File: config.mk
export PLATFORM = ihp-sg13g2
export DESIGN_NAME = gpio_7seg_scan
export DESIGN_NICKNAME = d
export VERILOG_FILES = /design/src/rtl/gpio_7seg_scan.sv
export SDC_FILE = /design/constraint.sdc
export NUM_CORES = 1
export LEC_CHECK = 0
export BUFFER_PORTS_ARGS = -buffer_cell sg13g2_buf_2
export CORE_ASPECT_RATIO = 0.7
export CORE_MARGIN = 20
export CORE_UTILIZATION = 53
export DETAILED_ROUTE_END_ITERATION = 10
export GPL_TIMING_DRIVEN = 0
export PLACE_DENSITY = 0.78
export SLEW_MARGIN = 20
export SYNTH_ARGS = -nofsm -noshare
export SYNTH_HDL_FRONTEND = slang
export SYNTH_SLANG_ARGS = --single-unit
export TNS_END_PERCENT = 100
File: constraint.sdc
create_clock -name CLK -period 1.7 [get_ports CLK]
set_input_delay 0.085 -clock CLK [delete_from_list [all_inputs] [get_ports CLK]]
set_output_delay 0.085 -clock CLK [all_outputs]
set_load 0.01 [all_outputs]
File: src/rtl/gpio_7seg_scan.sv
// gpio_7seg_scan: latched hex word driven as static 7-seg digits and as a multiplexed scan, with blanking and blink
module gpio_7seg_scan #(
  parameter int N_DIGITS    = 3,
  parameter int SCAN_DIV    = 1000,
  parameter int BLINK_DIV   = 2**22,
  parameter bit SEG_ACT_LOW = 1'b0,
  parameter bit AN_ACT_LOW  = 1'b1
) (
  input  logic                  CLK,
  input  logic                  RST_n,
  input  logic                  ena,
  input  logic [4*N_DIGITS-1:0] din,
  input  logic [1:0]            mode,
  output logic [7*N_DIGITS-1:0] DOUT,
  output logic [6:0]            SEG,
  output logic [N_DIGITS-1:0]   AN,
  output logic                  loaded
);
  localparam int SW = $clog2(SCAN_DIV);
  localparam int BW = $clog2(BLINK_DIV);
  localparam int IW = N_DIGITS > 1 ? $clog2(N_DIGITS) : 1;
  localparam logic [6:0] LUT [16] = '{7'h3F, 7'h06, 7'h5B, 7'h4F, 7'h66, 7'h6D, 7'h7D, 7'h07,
                                      7'h7F, 7'h6F, 7'h77, 7'h7C, 7'h39, 7'h5E, 7'h79, 7'h71};
  logic [4*N_DIGITS-1:0] data_q;
  logic [1:0]            mode_q;
  logic                  loaded_q, phase, on, nz, scan_wrap, blink_wrap;
  logic [SW-1:0]         scan_cnt;
  logic [BW-1:0]         blink_cnt;
  logic [IW-1:0]         idx, idx_nxt;
  logic [N_DIGITS-1:0]   shown, an_nxt;
  logic [7*N_DIGITS-1:0] dout_nxt;
  logic [3:0]            sel_digit;
  logic [6:0]            seg_nxt;
  // Leading-zero blanking walks from the MSD down; digit 0 always forces "non-zero seen"
  always_comb begin
    on = loaded_q & ~(mode_q[1] & phase);
    nz = 1'b0;
    shown = '0;
    dout_nxt = '0;
    for (int k = N_DIGITS - 1; k >= 0; k--) begin
      nz = nz | (data_q[4*k +: 4] != 4'h0) | (k == 0);
      shown[k] = on & (nz | ~mode_q[0]);
      dout_nxt[7*k +: 7] = {7{SEG_ACT_LOW}} ^ (shown[k] ? LUT[data_q[4*k +: 4]] : 7'h00);
    end
  end
  assign scan_wrap  = scan_cnt == SW'(SCAN_DIV - 1);
  assign blink_wrap = blink_cnt == BW'(BLINK_DIV - 1);
  assign idx_nxt    = !scan_wrap ? idx : (idx == IW'(N_DIGITS - 1)) ? '0 : idx + 1'b1;
  // SEG/AN are registered from the next index so AN moves on the same edge as the wrap
  assign sel_digit  = 4'(data_q >> {idx_nxt, 2'b00});
  assign seg_nxt    = {7{SEG_ACT_LOW}} ^ (1'(shown >> idx_nxt) ? LUT[sel_digit] : 7'h00);
  assign an_nxt     = {N_DIGITS{AN_ACT_LOW}} ^ (on ? N_DIGITS'(1) << idx_nxt : '0);
  assign loaded     = loaded_q;
  always_ff @(posedge CLK) begin
    if (!RST_n) begin
      data_q    <= '0;
      mode_q    <= 2'b00;
      loaded_q  <= 1'b0;
      scan_cnt  <= '0;
      idx       <= '0;
      blink_cnt <= '0;
      phase     <= 1'b0;
      DOUT      <= {7*N_DIGITS{SEG_ACT_LOW}};
      SEG       <= {7{SEG_ACT_LOW}};
      AN        <= {N_DIGITS{AN_ACT_LOW}};
    end else begin
      if (ena) begin
        data_q   <= din;
        mode_q   <= mode;
        loaded_q <= 1'b1;
      end
      scan_cnt  <= scan_wrap ? '0 : scan_cnt + 1'b1;
      idx       <= idx_nxt;
      blink_cnt <= blink_wrap ? '0 : blink_cnt + 1'b1;
      phase     <= phase ^ blink_wrap;
      DOUT      <= dout_nxt;
      SEG       <= seg_nxt;
      AN        <= an_nxt;
    end
  end
endmodule

File: ihp-sg13g2_excerpts/config.mk
# Excerpt of ihp-sg13g2/config.mk
# A value set with ?= is a default, which the design's own settings replace.
export DONT_USE_CELLS += \
sg13g2_lgcp_1 \
sg13g2_sighold \
sg13g2_slgcp_1 \
sg13g2_dfrbp_2
export MIN_ROUTING_LAYER    ?= Metal2
export MAX_ROUTING_LAYER    ?= Metal5
File: ihp-sg13g2_excerpts/tech.lef
# Excerpt of ihp-sg13g2/lef/sg13g2_tech.lef
LAYER Metal2
  TYPE ROUTING ;
  DIRECTION VERTICAL ;
  PITCH 0.48 ;
  WIDTH 0.20 ;
END Metal2
LAYER Metal3
  TYPE ROUTING ;
  DIRECTION HORIZONTAL ;
  PITCH 0.42 ;
  WIDTH 0.20 ;
END Metal3
LAYER Metal4
  TYPE ROUTING ;
  DIRECTION VERTICAL ;
  PITCH 0.48 ;
  WIDTH 0.20 ;
END Metal4
LAYER Metal5
  TYPE ROUTING ;
  DIRECTION HORIZONTAL ;
  PITCH 0.42 ;
  WIDTH 0.20 ;
END Metal5
# Excerpt of ihp-sg13g2/lef/sg13g2_stdcell.lef
SITE CoreSite
  CLASS CORE ;
  SIZE 0.48 BY 3.78 ;
END CoreSite
File: ihp-sg13g2_excerpts/setRC.tcl
# Excerpt of ihp-sg13g2/setRC.tcl
# kohm/um and pF/um, for estimates until the routed wires are extracted.
set_layer_rc -layer Metal2 -resistance 2.53519E-03 -capacitance 1.69121E-04
set_layer_rc -layer Metal3 -resistance 1.54329E-03 -capacitance 1.82832E-04
set_layer_rc -layer Metal4 -resistance 6.31424E-04 -capacitance 1.66454E-04
set_layer_rc -layer Metal5 -resistance 6.84051E-04 -capacitance 8.57431E-05
set_wire_rc -signal -resistance 2.07259E-03 -capacitance 1.73072E-04
set_wire_rc -clock -resistance 2.48603E-03 -capacitance 1.44812E-04
File: ihp-sg13g2_excerpts/cells.lib
/* Parts of the Liberty data used for synthesis and timing (excerpt, values as in the source).
   Cells: for some kinds of gate, the type with the most instances after synthesis of the first run.
   Some cells of the worst setup path after synthesis of the first run are included. Delay tables
   are given for some arcs of that path, cut to the rows and columns near its slews and loads.
   Everything else is left out. */
/* ihp-sg13g2/lib/sg13g2_stdcell_typ_1p20V_25C.lib */
library (sg13g2_stdcell_typ_1p20V_25C) {
  delay_model : table_lookup;
  capacitive_load_unit (1,pf);
  leakage_power_unit : "1pW";
  time_unit : "1ns";
  voltage_unit : "1V";
  nom_temperature : 25;
  nom_voltage : 1.2;
  operating_conditions (sg13g2_stdcell_typ_1p20V_25C) {
    process : 1;
    temperature : 25;
    voltage : 1.2;
  }
  lu_table_template (TIMING_DELAY_7x7ds1) {
    variable_1 : input_net_transition;
    variable_2 : total_output_net_capacitance;
  }
  cell (sg13g2_and2_1) {
    area : 9.072;
    cell_leakage_power : 137.61;
    pin (X) {
      direction : "output";
      function : "(A*B)";
      max_capacitance : 0.3;
    }
    pin (A) {
      direction : "input";
      capacitance : 0.00254256;
    }
    pin (B) {
      direction : "input";
      capacitance : 0.00253612;
    }
  }
  cell (sg13g2_and3_1) {
    area : 12.7008;
    pin (X) {
      direction : "output";
      function : "(A*B*C)";
      max_capacitance : 0.3;
      timing () {
        related_pin : "C";
        timing_sense : positive_unate;
        timing_type : combinational;
        cell_rise (TIMING_DELAY_7x7ds1) {
          index_1 ("0.0966, 0.174");
          index_2 ("0.001, 0.0234");
          values ( \
            "0.132, 0.208011", \
            "0.152779, 0.230248" \
          );
        }
      }
    }
    pin (A) {
      direction : "input";
      capacitance : 0.00253572;
    }
    pin (B) {
      direction : "input";
      capacitance : 0.00251441;
    }
    pin (C) {
      direction : "input";
      capacitance : 0.00252248;
    }
  }
  cell (sg13g2_and4_1) {
    area : 14.5152;
    pin (X) {
      direction : "output";
      function : "(A*B*C*D)";
      max_capacitance : 0.3;
      timing () {
        related_pin : "B";
        timing_sense : positive_unate;
        timing_type : combinational;
        cell_rise (TIMING_DELAY_7x7ds1) {
          index_1 ("0.0186, 0.0966");
          index_2 ("0.001, 0.0234");
          values ( \
            "0.127583, 0.210797", \
            "0.157046, 0.240545" \
          );
        }
      }
    }
    pin (A) {
      direction : "input";
      capacitance : 0.00236977;
    }
    pin (B) {
      direction : "input";
      capacitance : 0.00249579;
    }
    pin (C) {
      direction : "input";
      capacitance : 0.00249119;
    }
    pin (D) {
      direction : "input";
      capacitance : 0.00249915;
    }
  }
  cell (sg13g2_buf_1) {
    area : 7.2576;
    cell_leakage_power : 110.317;
    pin (X) {
      direction : "output";
      function : "A";
      max_capacitance : 0.3;
    }
    pin (A) {
      direction : "input";
      capacitance : 0.00226339;
    }
  }
  cell (sg13g2_buf_8) {
    area : 23.5872;
    pin (X) {
      direction : "output";
      function : "A";
      max_capacitance : 2.4;
      timing () {
        related_pin : "A";
        timing_sense : positive_unate;
        timing_type : combinational;
        cell_rise (TIMING_DELAY_7x7ds1) {
          index_1 ("0.0186, 0.0966");
          index_2 ("0.001, 0.1872, 0.312");
          values ( \
            "0.0558704, 0.128711, 0.172578", \
            "0.0936785, 0.167695, 0.211413" \
          );
        }
      }
    }
    pin (A) {
      direction : "input";
      capacitance : 0.00856578;
    }
  }
  cell (sg13g2_dfrbpq_1) {
    area : 48.9888;
    cell_leakage_power : 510.516;
    pin (Q) {
      direction : "output";
      function : "IQ";
      max_capacitance : 0.3;
      timing () {
        related_pin : "CLK";
        timing_sense : non_unate;
        timing_type : rising_edge;
        cell_rise (TIMING_DELAY_7x7ds1) {
          index_1 ("0.0186, 0.0966");
          index_2 ("0.001, 0.0234");
          values ( \
            "0.156312, 0.221556", \
            "0.193883, 0.259702" \
          );
        }
      }
    }
    pin (CLK) {
      direction : "input";
      capacitance : 0.00276968;
    }
    pin (D) {
      direction : "input";
      capacitance : 0.00141962;
    }
    pin (RESET_B) {
      direction : "input";
      capacitance : 0.00508666;
    }
    ff (IQ,IQN) {
      clear : "RESET_B'";
      clocked_on : "CLK";
      next_state : "D";
    }
  }
  cell (sg13g2_nand2_1) {
    area : 7.2576;
    cell_leakage_power : 81.2456;
    pin (Y) {
      direction : "output";
      function : "!(A*B)";
      max_capacitance : 0.3;
    }
    pin (A) {
      direction : "input";
      capacitance : 0.00288593;
    }
    pin (B) {
      direction : "input";
      capacitance : 0.00297812;
    }
  }
  cell (sg13g2_nand2_2) {
    area : 10.8864;
    pin (Y) {
      direction : "output";
      function : "!(A*B)";
      max_capacitance : 0.6;
      timing () {
        related_pin : "B";
        timing_sense : negative_unate;
        timing_type : combinational;
        cell_rise (TIMING_DELAY_7x7ds1) {
          index_1 ("0.0966, 0.174");
          index_2 ("0.001, 0.0468");
          values ( \
            "0.0487727, 0.133504", \
            "0.0611994, 0.168046" \
          );
        }
      }
    }
    pin (A) {
      direction : "input";
      capacitance : 0.00559162;
    }
    pin (B) {
      direction : "input";
      capacitance : 0.00571313;
    }
  }
  cell (sg13g2_nand4_1) {
    area : 10.8864;
    pin (Y) {
      direction : "output";
      function : "!(A*B*C*D)";
      max_capacitance : 0.3;
      timing () {
        related_pin : "D";
        timing_sense : negative_unate;
        timing_type : combinational;
        cell_fall (TIMING_DELAY_7x7ds1) {
          index_1 ("0.0186, 0.0966");
          index_2 ("0.001, 0.0234, 0.039");
          values ( \
            "0.0829563, 0.26089, 0.383439", \
            "0.108794, 0.289985, 0.412895" \
          );
        }
      }
    }
    pin (A) {
      direction : "input";
      capacitance : 0.00287103;
    }
    pin (B) {
      direction : "input";
      capacitance : 0.00301034;
    }
    pin (C) {
      direction : "input";
      capacitance : 0.00302907;
    }
    pin (D) {
      direction : "input";
      capacitance : 0.00299934;
    }
  }
  cell (sg13g2_nor2_1) {
    area : 7.2576;
    cell_leakage_power : 82.9235;
    pin (Y) {
      direction : "output";
      function : "!(A+B)";
      max_capacitance : 0.3;
      timing () {
        related_pin : "A";
        timing_sense : negative_unate;
        timing_type : combinational;
        cell_fall (TIMING_DELAY_7x7ds1) {
          index_1 ("0.0186, 0.0966");
          index_2 ("0.001, 0.0234");
          values ( \
            "0.025147, 0.0766595", \
            "0.0514367, 0.123247" \
          );
        }
      }
    }
    pin (A) {
      direction : "input";
      capacitance : 0.00304068;
    }
    pin (B) {
      direction : "input";
      capacitance : 0.00291906;
    }
  }
}
# Yosys cells after proc, flatten, opt, wreduce, memory -nomap -nowiden
# Memory sizes are Yosys's and may differ from the RTL's. A register that Yosys moved wholly into a read port is not among the register bits.
# Index checks and enable logic that the tools add are counted.
# classes
add_sub_neg	3
n_eq_ne	3
n_shift	3
mux	3
bitwise_logic	16
reduce_logical	12
# ops
operator	count
$add 22x1->22 const B	1
$eq 22x22->1 const B	1
$not 4->5	4
$shr 12x4->4	1
$add 10x1->10 const B	1
$eq 10x10->1 const B	1
$reduce_and 2->1	4
$reduce_bool 4->1	2
$and 1x1->1	4
$logic_not 1->1	4
$mux 2	2
$reduce_or 2->1	2
$mux 3	1
$not 1->1	3
$not 3->3	1
$or 1x1->1	3
$shl 1x2->3 const A	1
$shr 3x2->1	1
$add 2x1->2 const B	1
$eq 2x2->1 const B	1
$xor 1x1->1	1
# word_totals
register_bits	53
rom_bits	448
input_bits	17
wordCells	52
memories	4
# mem_list
name	depth	width	read_ports	rd_clocked_by_memory_dff	write_ports	line	source
(name not given)	16	7	1	1	0	51	assign seg_nxt = {7{SEG_ACT_LOW}} ^ (1'(shown >> idx_nxt) ? LUT[sel_digit] : 7'h00);
(name not given)	16	7	1	1	0	43	dout_nxt[7*k +: 7] = {7{SEG_ACT_LOW}} ^ (shown[k] ? LUT[data_q[4*k +: 4]] : 7'h00);
(name not given)	16	7	1	1	0	43	
(name not given)	16	7	1	1	0	43	

# Logic depth before layout (Yosys ltp)
# Gate-level depths: netlist of the first run.
# depth
depth_word	7
mapped_depth	11

# Worst setup path after synthesis of the first run
# OpenSTA, ideal clock, no wires.
# synth_path
path_type	flip-flop to flip-flop
startpoint	register blink_cnt[1]
endpoint	register blink_cnt[8]
t_arrival_ps	1493
slack_ps	87
stages_incl_launch_ff	11
path_buffers	3
cell_sequence	dfrbpq_1 > and4_1 > buf_2 > nand4_1 > nor4_2 > and3_1 > buf_2 > nand4_1 > nand2_2 > buf_8 > nor2_1
# synth_via
elab_chain_len	2
# synth_lines
element	line	source
start: declaration	28	logic [BW-1:0] blink_cnt;
start signal: assignment	74	blink_cnt <= blink_wrap ? '0 : blink_cnt + 1'b1;
branches (longest 2 deep; another with $add 22x1->22)	--	
# Several ways; the timed one is not identified.
# A chain may end at the register's enable or synchronous reset.

# Worst setup path in the final report of the first run
# layout_path
startpoint	register scan_cnt[7]
endpoint	register SEG[1]
# layout_via
elab_chain_len	5
# layout_lines
element	line	source
start: declaration	27	logic [SW-1:0] scan_cnt;
start signal: assignment	72	scan_cnt <= scan_wrap ? '0 : scan_cnt + 1'b1;
$eq 10x10->1 (*)	46	assign scan_wrap = scan_cnt == SW'(SCAN_DIV - 1);
$mux 2 (*)	48	assign idx_nxt = !scan_wrap ? idx : (idx == IW'(N_DIGITS - 1)) ? '0 : idx + 1'b1;
branches (longest 3 deep; another with $shr 12x4->4)	--	
end: declaration	15	output logic [6:0] SEG,
# Mark *: on every way between the ends.

# Cells and area after synthesis of the first run, for the excerpt's cell types
# synth_cell_usage
cell_type	count	total_area_um2
dfrbpq_1	81	3968.1
nor2_1	47	341.1
nand2_1	40	290.3
and2_1	37	335.7
buf_1	36	261.3
and3_1	12	152.4
and4_1	8	116.1
nand4_1	8	87.1
buf_8	1	23.6
nand2_2	1	10.9
types not in the excerpt (19)	199	2282.3
all cells	470	7868.8

# Slew, load and delay along the worst setup path after synthesis of the first run
# OpenSTA, ideal clock, no wires.
# synth_launch
path_type	flip-flop to flip-flop
launch_clock_arrival_ns	0.0000
# synth_arcs
cell_type	pins	edges	input_slew_ns	output_load_pF	cell_delay_ns	out_arrival_ns
dfrbpq_1	CLK->Q	rise->rise	0.0000	0.0138	0.1847	0.1847
and4_1	B->X	rise->rise	0.0665	0.0027	0.1519	0.3366
buf_2	A->X	rise->rise	0.0381	0.0139	0.0853	0.4219
nand4_1	C->Y	rise->fall	0.0408	0.0167	0.2119	0.6337
nor4_2	B->Y	fall->rise	0.2164	0.0109	0.2162	0.8499
and3_1	C->X	rise->rise	0.1643	0.0027	0.1559	1.0058
buf_2	A->X	rise->rise	0.0328	0.0140	0.0829	1.0887
nand4_1	D->Y	rise->fall	0.0408	0.0105	0.1665	1.2552
nand2_2	B->Y	fall->rise	0.1545	0.0238	0.1084	1.3636
buf_8	A->X	rise->rise	0.0843	0.0301	0.0993	1.4629
nor2_1	A->Y	rise->fall	0.0313	0.0014	0.0305	1.4934
# synth_capture
t_arrival_ns	1.4934
required_time_ns	1.5801
slack_ns	0.0867

==> out/metrics.yaml, run 1 <==
detailed_routing:
  totalWireLength_microns: 14500
  drt-initial-drc-count: 188
  drt_first_pass_iters: 5
  drc: 0
  vias_per_cell: 5.47
  routed-via-count: 3696
  wl_per_cell_microns: 21.4
  ant_nets: 0
clocking:
  ctsHoldBuffers: 0
  cts_made_buffers: 17
  clk_latency_ps: 290
  cts_sinks: 81
  cts_tree: "done"
  htreeDepth: 4
  clk_path_buf_depth: 2
  cts_root_buf: "buf_8"
  clk_pin_slew_ps: 30
global_routing:
  track_usage: 0.0732
  grt_start_max_net_pins: 17
  grt_pass1_wl_microns: 22200
  grt_overflow: 0
  grt_pass1_vias: 3588
  antenna_found_initial: 0
timing:
  drv_fanout: 1
  report.final.slew_viol_count: 0
  fin_crit_sh: 0.992
  slew_headroom: 0.898
  fin_worst_skew_ps: 4.10
  hold_viol: 0
  post-route-min-period_ps: 1690
  timing.fmax_mhz: 593
  rsz0062_at_grt: "yes"
  tightestPinTransition_ps: 255
  setup_viol: 0
placed_design:
  port_buffers: 47
  gp_congestion: 0.454
  dpl_cell_area_sq_um: 9060
  hpwl_microns: 10600
synth:
  synth_cells: 470
  syn-cell-area_sq_um: 7870
  synth_largest_area_cell: "dfrbpq_1"
  yosys-top-cells-area: "dfrbpq_1, mux2_1, nor2_1, and2_1, nand2_1"
  yosysUniqueCellTypes: 29
  ys.flop_type: "dfrbpq_1"
  avgSynthCellArea_sq_um: 16.7
  synth_seq_cells: 81
  yosysSeqAreaShare: 0.504
  synth_top_area_share: 0.504
  yosysWarnings: 1
floorplan:
  die_area_sq_um: 26400
  pin_count: 49
  start_util: 0.551
  dieWidth_microns: 186
  tap_cells: 0
  rows: 26
  dieHeight_microns: 142
  core_sq_um: 14300
critical_path:
  cp-start-kind: "register"
  r2r_slack_ps: 10
  crit_chain: "and4_1 > nand4_1 > buf_2 > buf_2 > mux2_1 > a221oi_1 > buf_2 > buf_8 > and3_2 > xnor2_1 > a221oi_1"
  critPathRequiredTime_ps: 1840
  r2r_start: "scan_cnt[7]"
  cpPeakStageDelay_ps: 200
  rr_worst_depth: 11
  cp_max_fo: 6
  crit_buf_inv: 4
  worst_path_max_delay_cell: "and4_1"
  r2r_end: "SEG[1]"
  crit_path_end_kind: "register"
  cp.arrival_ps: 1820
  crit_start: "scan_cnt[7]"
  critical_path_class: "register to register"
  crit_top_cell: "buf_2"
  critPathTopFamily: "simple AND/OR/NAND/NOR gates"
power_and_ir_drop:
  intPower_mw: 4.23
  p_sw_mw: 0.847
  clockPowerShare: 0.407
  combPwrFrac: 0.066
  ir_worst_vdd_mv: 13.4
  p_sw_frac: 0.167
  power_density_nw_per_um2: 502
  seq_power_share: 0.527
  p_leak_nw: 326
finish:
  synthToLayoutAreaGrowth_pct: 28.8
  final_common_cell: "tiehi"
  design_area_sq_um: 10100
  final_cell_mix: "tiehi, buf_1, dfrbpq_1"
  final_net_count: 680
  diodes: 0
  fin_util: 0.709
  drive_gt1_frac: 0.143
min_path:
  min_to: "data_q[11]"
  min_from: "din[11]"
  hold_path_depth: 4
  hold_class: "primary input to register"
flow_run:
  cap_viol_max_count: 0
outcome:
  violations: "fanout limit"
  outcome: "complete, but fails checks"
## per-stage QoR
step / power (mW) / hold slack (ps) / instances / TNS [ps] / setup slack [ps]
final: 5.08 / 33.5 / 676 / 0 / 12.9
after global routing: 5.22 / 20.4 / 676 / -404 / -64.6
after detailed placement: 3.01 / 289 / 622 / -5360 / -410
after global placement: 2.98 / 275 / 597 / -2350 / -177
after floorplan: 2.90 / 250 / 550 / 0 / 86.7
after CTS: 5.10 / 23.0 / 663 / 0 / 2.20
## synth_stat cells, drive strengths merged (5+ instances only)
cell type   n
nor2b       8
nand2b      5
or2         6
and3       12
inv        14
xnor2      17
nand3      22
dfrbpq     81
and4        8
nand4       8
xor2       17
nor3        9
a221oi     18
a22oi       7
and2       37
a21oi      17
mux2       22
nor2       47
nand2      41
buf        40
o21ai      26
## cell families after synthesis
family	synth area share
compound gates	0.0989
xor+xnor	0.0627
buf+inv	0.0493
flops	0.504
mux	0.0507
other cells	0.000922
simple gates	0.233
## state kept, by name, indices dropped and copies added, names as in the netlist
name / flops
SEG: 7
loaded: 1
AN: 3
mode_q: 2
idx: 2
phase: 1
DOUT: 21
data_q: 12
blink_cnt: 22
scan_cnt: 10
## how the worst max path moves through the flow
stage	to	slack (ps)	cells after the start
3_5_place_dp	blink_cnt[8]	-410	11
4_1_cts	SEG[1]	2	11
6_report	SEG[1]	10	11
2_1_floorplan	blink_cnt[8]	90	10
5_1_grt	SEG[6]	-60	10
3_3_place_gp	blink_cnt[0]	-180	10
## power by group through the flow
stage / Combinational, mW / Sequential, mW / Clock (mW)
after floorplan: 0.203 / 2.70 / 0
final: 0.336 / 2.68 / 2.07
after global placement: 0.291 / 2.69 / 0
after detailed placement: 0.313 / 2.70 / 0
after CTS: 0.321 / 2.67 / 2.10
after global routing: 0.372 / 2.68 / 2.17
## worst reg2reg max path, stage delays in order (launching register included)
cell	delay (ps)
dfrbpq_2	190
and4_1	200
nand4_1	100
buf_2	130
buf_2	90
mux2_1	120
a221oi_1	90
buf_2	130
buf_8	80
and3_2	160
xnor2_1	80
a221oi_1	160
## layout make-up
| type | count | area (sq um) |
|---|---|---|
| buffer | 32 | 252 |
| clock buffer | 17 | 749 |
| inverter | 14 | 76.2 |
| multi-input combinational | 334 | 3530 |
| timing repair buffer | 102 | 876 |
| fill | 663 | 4160 |
| sequential | 81 | 3980 |
| tie | 81 | 588 |
| clock inverter | 15 | 81.6 |
## timing repair
item                                    4_1_cts  5_1_grt
resized for setup                            15       18
pin swaps                                     8       13
endpoints found under the hold margin         0        0
setup buffers                                13       18
endpoints found under the setup margin       23       23
## layer usage
layer	vias up	GRT usage	routed length, microns
Metal1	1987	-	-
Metal2	1595	0.191	8250
Metal3	109	0.111	5770
Metal4	5	0	416
Metal5	-	0	33
Power figures use the tool's default switching activity.
==> run 2, diff against run 1 <==
--- a/config.mk
+++ b/config.mk
@@ -10,7 +10,6 @@
 export CORE_MARGIN = 20
 export CORE_UTILIZATION = 53
 export DETAILED_ROUTE_END_ITERATION = 10
-export GPL_TIMING_DRIVEN = 0
 export PLACE_DENSITY = 0.78
 export SLEW_MARGIN = 20
 export SYNTH_ARGS = -nofsm -noshare
==> constraint.sdc (replaced) <==
create_clock -name CLK -period 1.4 [get_ports CLK]
set_input_delay 0.07 -clock CLK [delete_from_list [all_inputs] [get_ports CLK]]
set_output_delay 0.07 -clock CLK [all_outputs]
set_load 0.01 [all_outputs]
==> run 2 against run 1 <==
Effect of this change: the run ends with fanout limit, setup timing unresolved; routed wire length fell by 1.7%; total power rose by 21%; clock skew barely moved; via count rose by 4.1%; core utilization rose by 2.1 points; final area rose by 3.0%; die area did not move; cell count rose by 4.9%; register-to-register slack got worse by 170 ps; non-clock buffer count rose by 33; largest power group unchanged.
==> out/metrics.yaml, run 2 (synthesis gave the netlist of run 1 again) <==
outcome:
  violations: "fanout limit, setup timing"
  outcome: "complete, but fails checks"
flow_run:
  cap_viol_max_count: 0  # unchanged
floorplan:
  start_util: 0.551  # unchanged
  rows: 26  # unchanged
  tap_cells: 0  # unchanged
  dieWidth_microns: 186  # unchanged
  pin_count: 49  # unchanged
  core_sq_um: 14300  # unchanged
  dieHeight_microns: 142  # unchanged
  die_area_sq_um: 26400  # unchanged
clocking:
  clk_latency_ps: 290  # about the same
  clk_path_buf_depth: 2  # unchanged
  htreeDepth: 4  # unchanged
  cts_root_buf: "buf_8"
  cts_tree: "done"
  clk_pin_slew_ps: 30  # about the same
  cts_sinks: 81  # unchanged
  cts_made_buffers: 17  # unchanged
finish:
  design_area_sq_um: 10400  # +3.0%
  final_net_count: 713  # +4.9%
  top_register: "blink_cnt"
  synthToLayoutAreaGrowth_pct: 32.6
  top_regs: "blink_cnt: 22 flops, DOUT: 21 flops, data_q: 12 flops"
  final_cell_mix: "buf_1, tiehi, dfrbpq_1"
  final_common_cell: "buf_1"
  diodes: 0  # unchanged
  largest_reg_flops: 22  # unchanged
  drive_gt1_frac: 0.151  # +0.00743
global_routing:
  grt_overflow: 0  # unchanged
  antenna_found_initial: 0  # unchanged
  grt_pass1_vias: 3790  # +5.6%
  track_usage: 0.0732  # unchanged
  grt_pass1_wl_microns: 22400  # +1.1%
  grt_start_max_net_pins: 17  # unchanged
placed_design:
  hpwl_microns: 10600  # -0.10%
  place_ws_ps: -153  # +257 ps
  port_buffers: 48  # +2.1%
  gp_congestion: 0.476  # +4.8%
  dpl_cell_area_sq_um: 9340  # +3.1%
detailed_routing:
  drc: 0  # unchanged
  drt_first_pass_iters: 4  # -1
  drt-initial-drc-count: 180  # -4.3%
  totalWireLength_microns: 14200  # -1.7%
  ant_nets: 0  # unchanged
  routed-via-count: 3846  # +4.1%
  vias_per_cell: 5.42  # -0.78%
  wl_per_cell_microns: 20.1  # -6.2%
timing:
  post-route-min-period_ps: 1550  # -135 ps
  tightestPinTransition_ps: 356  # +101 ps
  drv_fanout: 1  # unchanged
  setup_ws_ps: -152  # -165 ps
  timing.fmax_mhz: 644  # +8.7%
  setup_viol: 7  # +7
  report.final.slew_viol_count: 0  # unchanged
  rsz0062_at_grt: "yes"
  fin_worst_skew_ps: 4.27  # +0.170 ps
  slew_headroom: 0.858  # -0.0403
  fin_crit_sh: 1.11  # +0.117
  hold_viol: 0  # unchanged
critical_path:
  cp.arrival_ps: 1710  # -110 ps
  cpPeakStageDelay_ps: 200  # about the same
  crit_path_end_kind: "register"
  cp-start-kind: "register"
  cp_max_fo: 6  # unchanged
  crit_chain: "and4_1 > nand4_1 > buf_4 > mux2_1 > a221oi_1 > buf_2 > buf_1 > buf_8 > and4_1 > a221oi_1"
  crit_buf_inv: 4  # unchanged
  critPathTopFamily: "simple AND/OR/NAND/NOR gates"
  critPathRequiredTime_ps: 1560  # -280 ps
  critical_path_class: "register to register"
  worst_path_max_delay_cell: "and4_1"
power_and_ir_drop:
  finalPower_mw: 6.17  # +21%
  p_leak_nw: 312  # -4.4%
  ir_worst_vdd_mv: 7.42  # -45%
  power_density_nw_per_um2: 591  # +18%
min_path:
  hold_class: "primary input to register"
run 2: cell types whose count changed in the layout (fill, tap and decap cells not counted), sizes merged:
| cell | delta |
|---|---|
| buf | +31 |
| dlygate4sd3 | +2 |
run 2: cell type report:
| type | instances | area [sq um] |
|---|---|---|
| clock buffer | 17 | 749 |
| tie | 81 | 588 |
| timing repair buffer | 167 | 1390 |
| fill | 646 | 3860 |
| inverter | 14 | 76.2 |
| sequential | 81 | 3980 |
| multi-input combinational | 334 | 3580 |
| clock inverter | 15 | 81.6 |
run 2: metrics by stage:
step / TNS (ps) / instances / hold slack [ps] / utilization
after floorplan: -1150 / 550 / 235 / -
after global placement: -508 / 655 / 266 / 0.654
after detailed placement: -773 / 655 / 270 / 0.654
after CTS: -714 / 696 / 6.77 / 0.719
after global routing: -2840 / 709 / 6.39 / 0.730
final: -839 / 709 / 23.3 / 0.730
run 2: power breakdown:
group	total, mW	switching (mW)	internal, mW
Combinational	0.424	0.237	0.187
Sequential	3.25	0.0268	3.22
Clock	2.50	0.757	1.74
run 2: worst paths after layout:
path / start / to / slack, ps / cells after the start
max reg2reg: scan_cnt[5] / SEG[2] / -150 / 10
max: scan_cnt[5] / SEG[2] / -150 / 10
min reg2reg: loaded / loaded / 340 / 2
min: din[4] / data_q[4] / 20 / 4
run 2: repair_timing:
action,4_1_cts,5_1_grt
resized for setup,8,18
endpoints found under the hold margin,4,0
pin swaps,4,16
hold buffers,2,0
setup buffers,7,13
endpoints found under the setup margin,23,24
run 2: tightest hold or removal path, cell delays in order:
cell and delay, ps:
buf_2 60, nand2_1 40, o21ai_1 40, and2_1 70
run 2: per-layer routing:
layer	global-route usage	wire (microns)	vias up
Metal1	-	-	2051
Metal2	0.190	8110	1713
Metal3	0.112	5780	79
Metal4	0	316	3
Metal5	0	20	-
==> run 3, diff against run 2 <==
==> constraint.sdc (replaced) <==
create_clock -name CLK -period 1.4 [get_ports CLK]
set_input_delay 0.21 -clock CLK [delete_from_list [all_inputs] [get_ports CLK]]
set_output_delay 0.21 -clock CLK [all_outputs]
set_load 0.01 [all_outputs]
==> run 3 against run 2 <==
Effect of this change: the flow still finishes with violations (fanout limit, setup timing); register-to-register slack worse by 30 ps; final area decreased by 0.89%; via count is 1.7% lower; clock skew up 6.7 ps; global-route usage up 0.16 points; routed wire length increased by 0.24%; clock-buffer cell count unchanged; hold slack better by 96 ps; non-clock buffer count is 9 lower; setup slack lost 35 ps; fmax fell by 2.2%; largest cell class unchanged; highest routed layer unchanged.
==> out/metrics.yaml, run 3 (synthesis gave the netlist of run 1 again) <==
outcome:
  violations: "fanout limit, setup timing"
  outcome: "complete, but fails checks"
clocking:
  cts_made_buffers: 17  # unchanged
  clk_path_buf_depth: 2  # unchanged
  cts_sinks: 81  # unchanged
  cts_tree: "done"
  cts_root_buf: "buf_8"
  clk_pin_slew_ps: 30  # about the same
  ctsHoldBuffers: 0  # -2
  htreeDepth: 4  # unchanged
  clk_latency_ps: 300  # about the same
timing:
  rsz0062_at_grt: "yes"
  hold_viol: 0  # unchanged
  setup_ws_ps: -187  # -34.9 ps
  fin_worst_skew_ps: 10.9  # +6.67 ps
  slew_headroom: 0.855  # -0.00314
  tightestPinTransition_ps: 364  # +7.87 ps
  setup_viol: 7  # unchanged
  timing.fmax_mhz: 630  # -2.2%
  fin_crit_sh: 1.13  # +0.0250
  drv_fanout: 1  # unchanged
  post-route-min-period_ps: 1590  # +34.9 ps
  report.final.slew_viol_count: 0  # unchanged
  hold_ws_ps: 120  # +96.2 ps
  final.setup.tns_ps: -1070  # -228 ps
detailed_routing:
  routed-via-count: 3781  # -1.7%
  drt-initial-drc-count: 161  # -11%
  wl_per_cell_microns: 20.4  # +1.5%
  drt_first_pass_iters: 4  # unchanged
  drc: 0  # unchanged
  vias_per_cell: 5.40  # -0.43%
  ant_nets: 0  # unchanged
  totalWireLength_microns: 14300  # +0.24%
finish:
  final_common_cell: "buf_1"
  ff_latch_area_sq_um: 3980  # about the same
  diodes: 0  # unchanged
  layoutNonFillerInstCount: 700  # -1.3%
  final_cell_mix: "buf_1, tiehi, dfrbpq_1"
  top_regs: "blink_cnt: 22 flops, DOUT: 21 flops, data_q: 12 flops"
  final_net_count: 704  # -1.3%
  largest_reg_flops: 22  # unchanged
  top_register: "blink_cnt"
  synthToLayoutAreaGrowth_pct: 31.5
  drive_gt1_frac: 0.151  # +0.000512
  multi_input_area_sq_um: 3580  # about the same
  design_area_sq_um: 10300  # -0.89%
  fillers: 649  # +0.46%
critical_path:
  cpPeakStageDelay_ps: 190  # about the same
  critPathRequiredTime_ps: 1540  # -20 ps
  cp-start-kind: "register"
  worst_path_max_delay_cell: "and4_1"
  cp_max_fo: 4  # -2
  cp.arrival_ps: 1730  # +20 ps
  crit_chain: "and4_1 > nand4_1 > buf_4 > buf_1 > mux2_1 > a221oi_1 > buf_2 > and3_2 > xnor2_1 > a221oi_1"
  critical_path_class: "register to register"
  crit_top_cell: "a221oi_1"
  crit_path_end_kind: "register"
flow_run:
  cap_viol_max_count: 0  # unchanged
floorplan:
  core_sq_um: 14300  # unchanged
  pin_count: 49  # unchanged
  tap_cells: 0  # unchanged
  start_util: 0.551  # unchanged
  dieHeight_microns: 142  # unchanged
  dieWidth_microns: 186  # unchanged
  die_area_sq_um: 26400  # unchanged
  rows: 26  # unchanged
placed_design:
  port_buffers: 48  # unchanged
  placedCellCount: 655  # unchanged
  hpwl_microns: 10800  # +1.6%
  dpl_cell_area_sq_um: 9340  # unchanged
  gp_congestion: 0.476  # about the same
global_routing:
  grt_pass1_wl_microns: 22800  # +1.7%
  grt_start_max_net_pins: 17  # unchanged
  grt_pass1_vias: 3745  # -1.2%
  track_usage: 0.0747  # +0.00155
  antenna_found_initial: 0  # unchanged
  grt_overflow: 0  # unchanged
min_path:
  hold_class: "primary input to register"
power_and_ir_drop:
  p_sw_mw: 1.03  # +0.79%
  p_sw_frac: 0.167  # +0.00137
  intPower_mw: 5.14  # -0.20%
  finalPower_mw: 6.17  # about the same
  clockPowerShare: 0.407  # +0.003
  ir_worst_vdd_mv: 16.1  # +120%
  p_leak_nw: 316  # +1.2%
  power_density_nw_per_um2: 596  # +0.86%
  combPwrFrac: 0.066  # -0.003
  seq_power_share: 0.527  # about the same
-- run 3: changes by cell type in the layout (fill, tap and decap cells not counted), sizes merged --
cell	change
dlygate4sd3	-2
buf	-7
-- run 3: area by class of cell --
cell class	instances	area share
inverters	14	0.00754
multi-input cells	334	0.346
clock buffers	17	0.0724
flip-flops and latches	81	0.384
clock inverters	15	0.00789
repair buffers	158	0.125
tie cells	81	0.0568
-- run 3: final timing paths --
| path | startpoint | endpoint | slack [ps] | cells past startpoint |
|---|---|---|---|---|
| max | scan_cnt[7] | SEG[1] | -190 | 10 |
| min | RST_n | loaded | 120 | 3 |
| max reg2reg | scan_cnt[7] | SEG[1] | -190 | 10 |
| min reg2reg | blink_cnt[0] | blink_cnt[0] | 290 | 1 |
-- run 3: power by group through the flow --
stage / clock [mW] / combinational [mW] / sequential (mW)
2_1_floorplan: 0 / 0.248 / 3.28
3_3_place_gp: 0 / 0.376 / 3.28
3_5_place_dp: 0 / 0.389 / 3.28
4_1_cts: 2.55 / 0.398 / 3.25
5_1_grt: 2.65 / 0.452 / 3.26
6_report: 2.51 / 0.408 / 3.25
-- run 3: per-stage QoR --
stage | setup slack, ps | util
2_1_floorplan | -93.6 | -
3_3_place_gp | -122 | 0.654
3_5_place_dp | -185 | 0.654
4_1_cts | -182 | 0.715
5_1_grt | -320 | 0.724
6_report | -187 | 0.724
-- run 3: metal layers --
layer,wire [microns],GRT usage,vias up
Metal4,450,0,2
Metal1,-,-,2036
Metal3,5800,0.113,96
Metal5,29,0,-
Metal2,7990,0.196,1647
-- run 3: worst max-delay path, delay by kind of cell (launching register included) --
kind	cells	cell delay, ps
DFF	1	180
AOI/OAI and AO/OA	2	260
and+or+nand+nor	3	480
xor gates and xnor gates	1	70
buffers and inverters	3	320
muxes	1	130
-- run 3: repair_timing --
item,CTS,global route
pin swaps,4,17
endpoints found under the setup margin,8,28
setup buffers,6,7
resized for setup,4,18
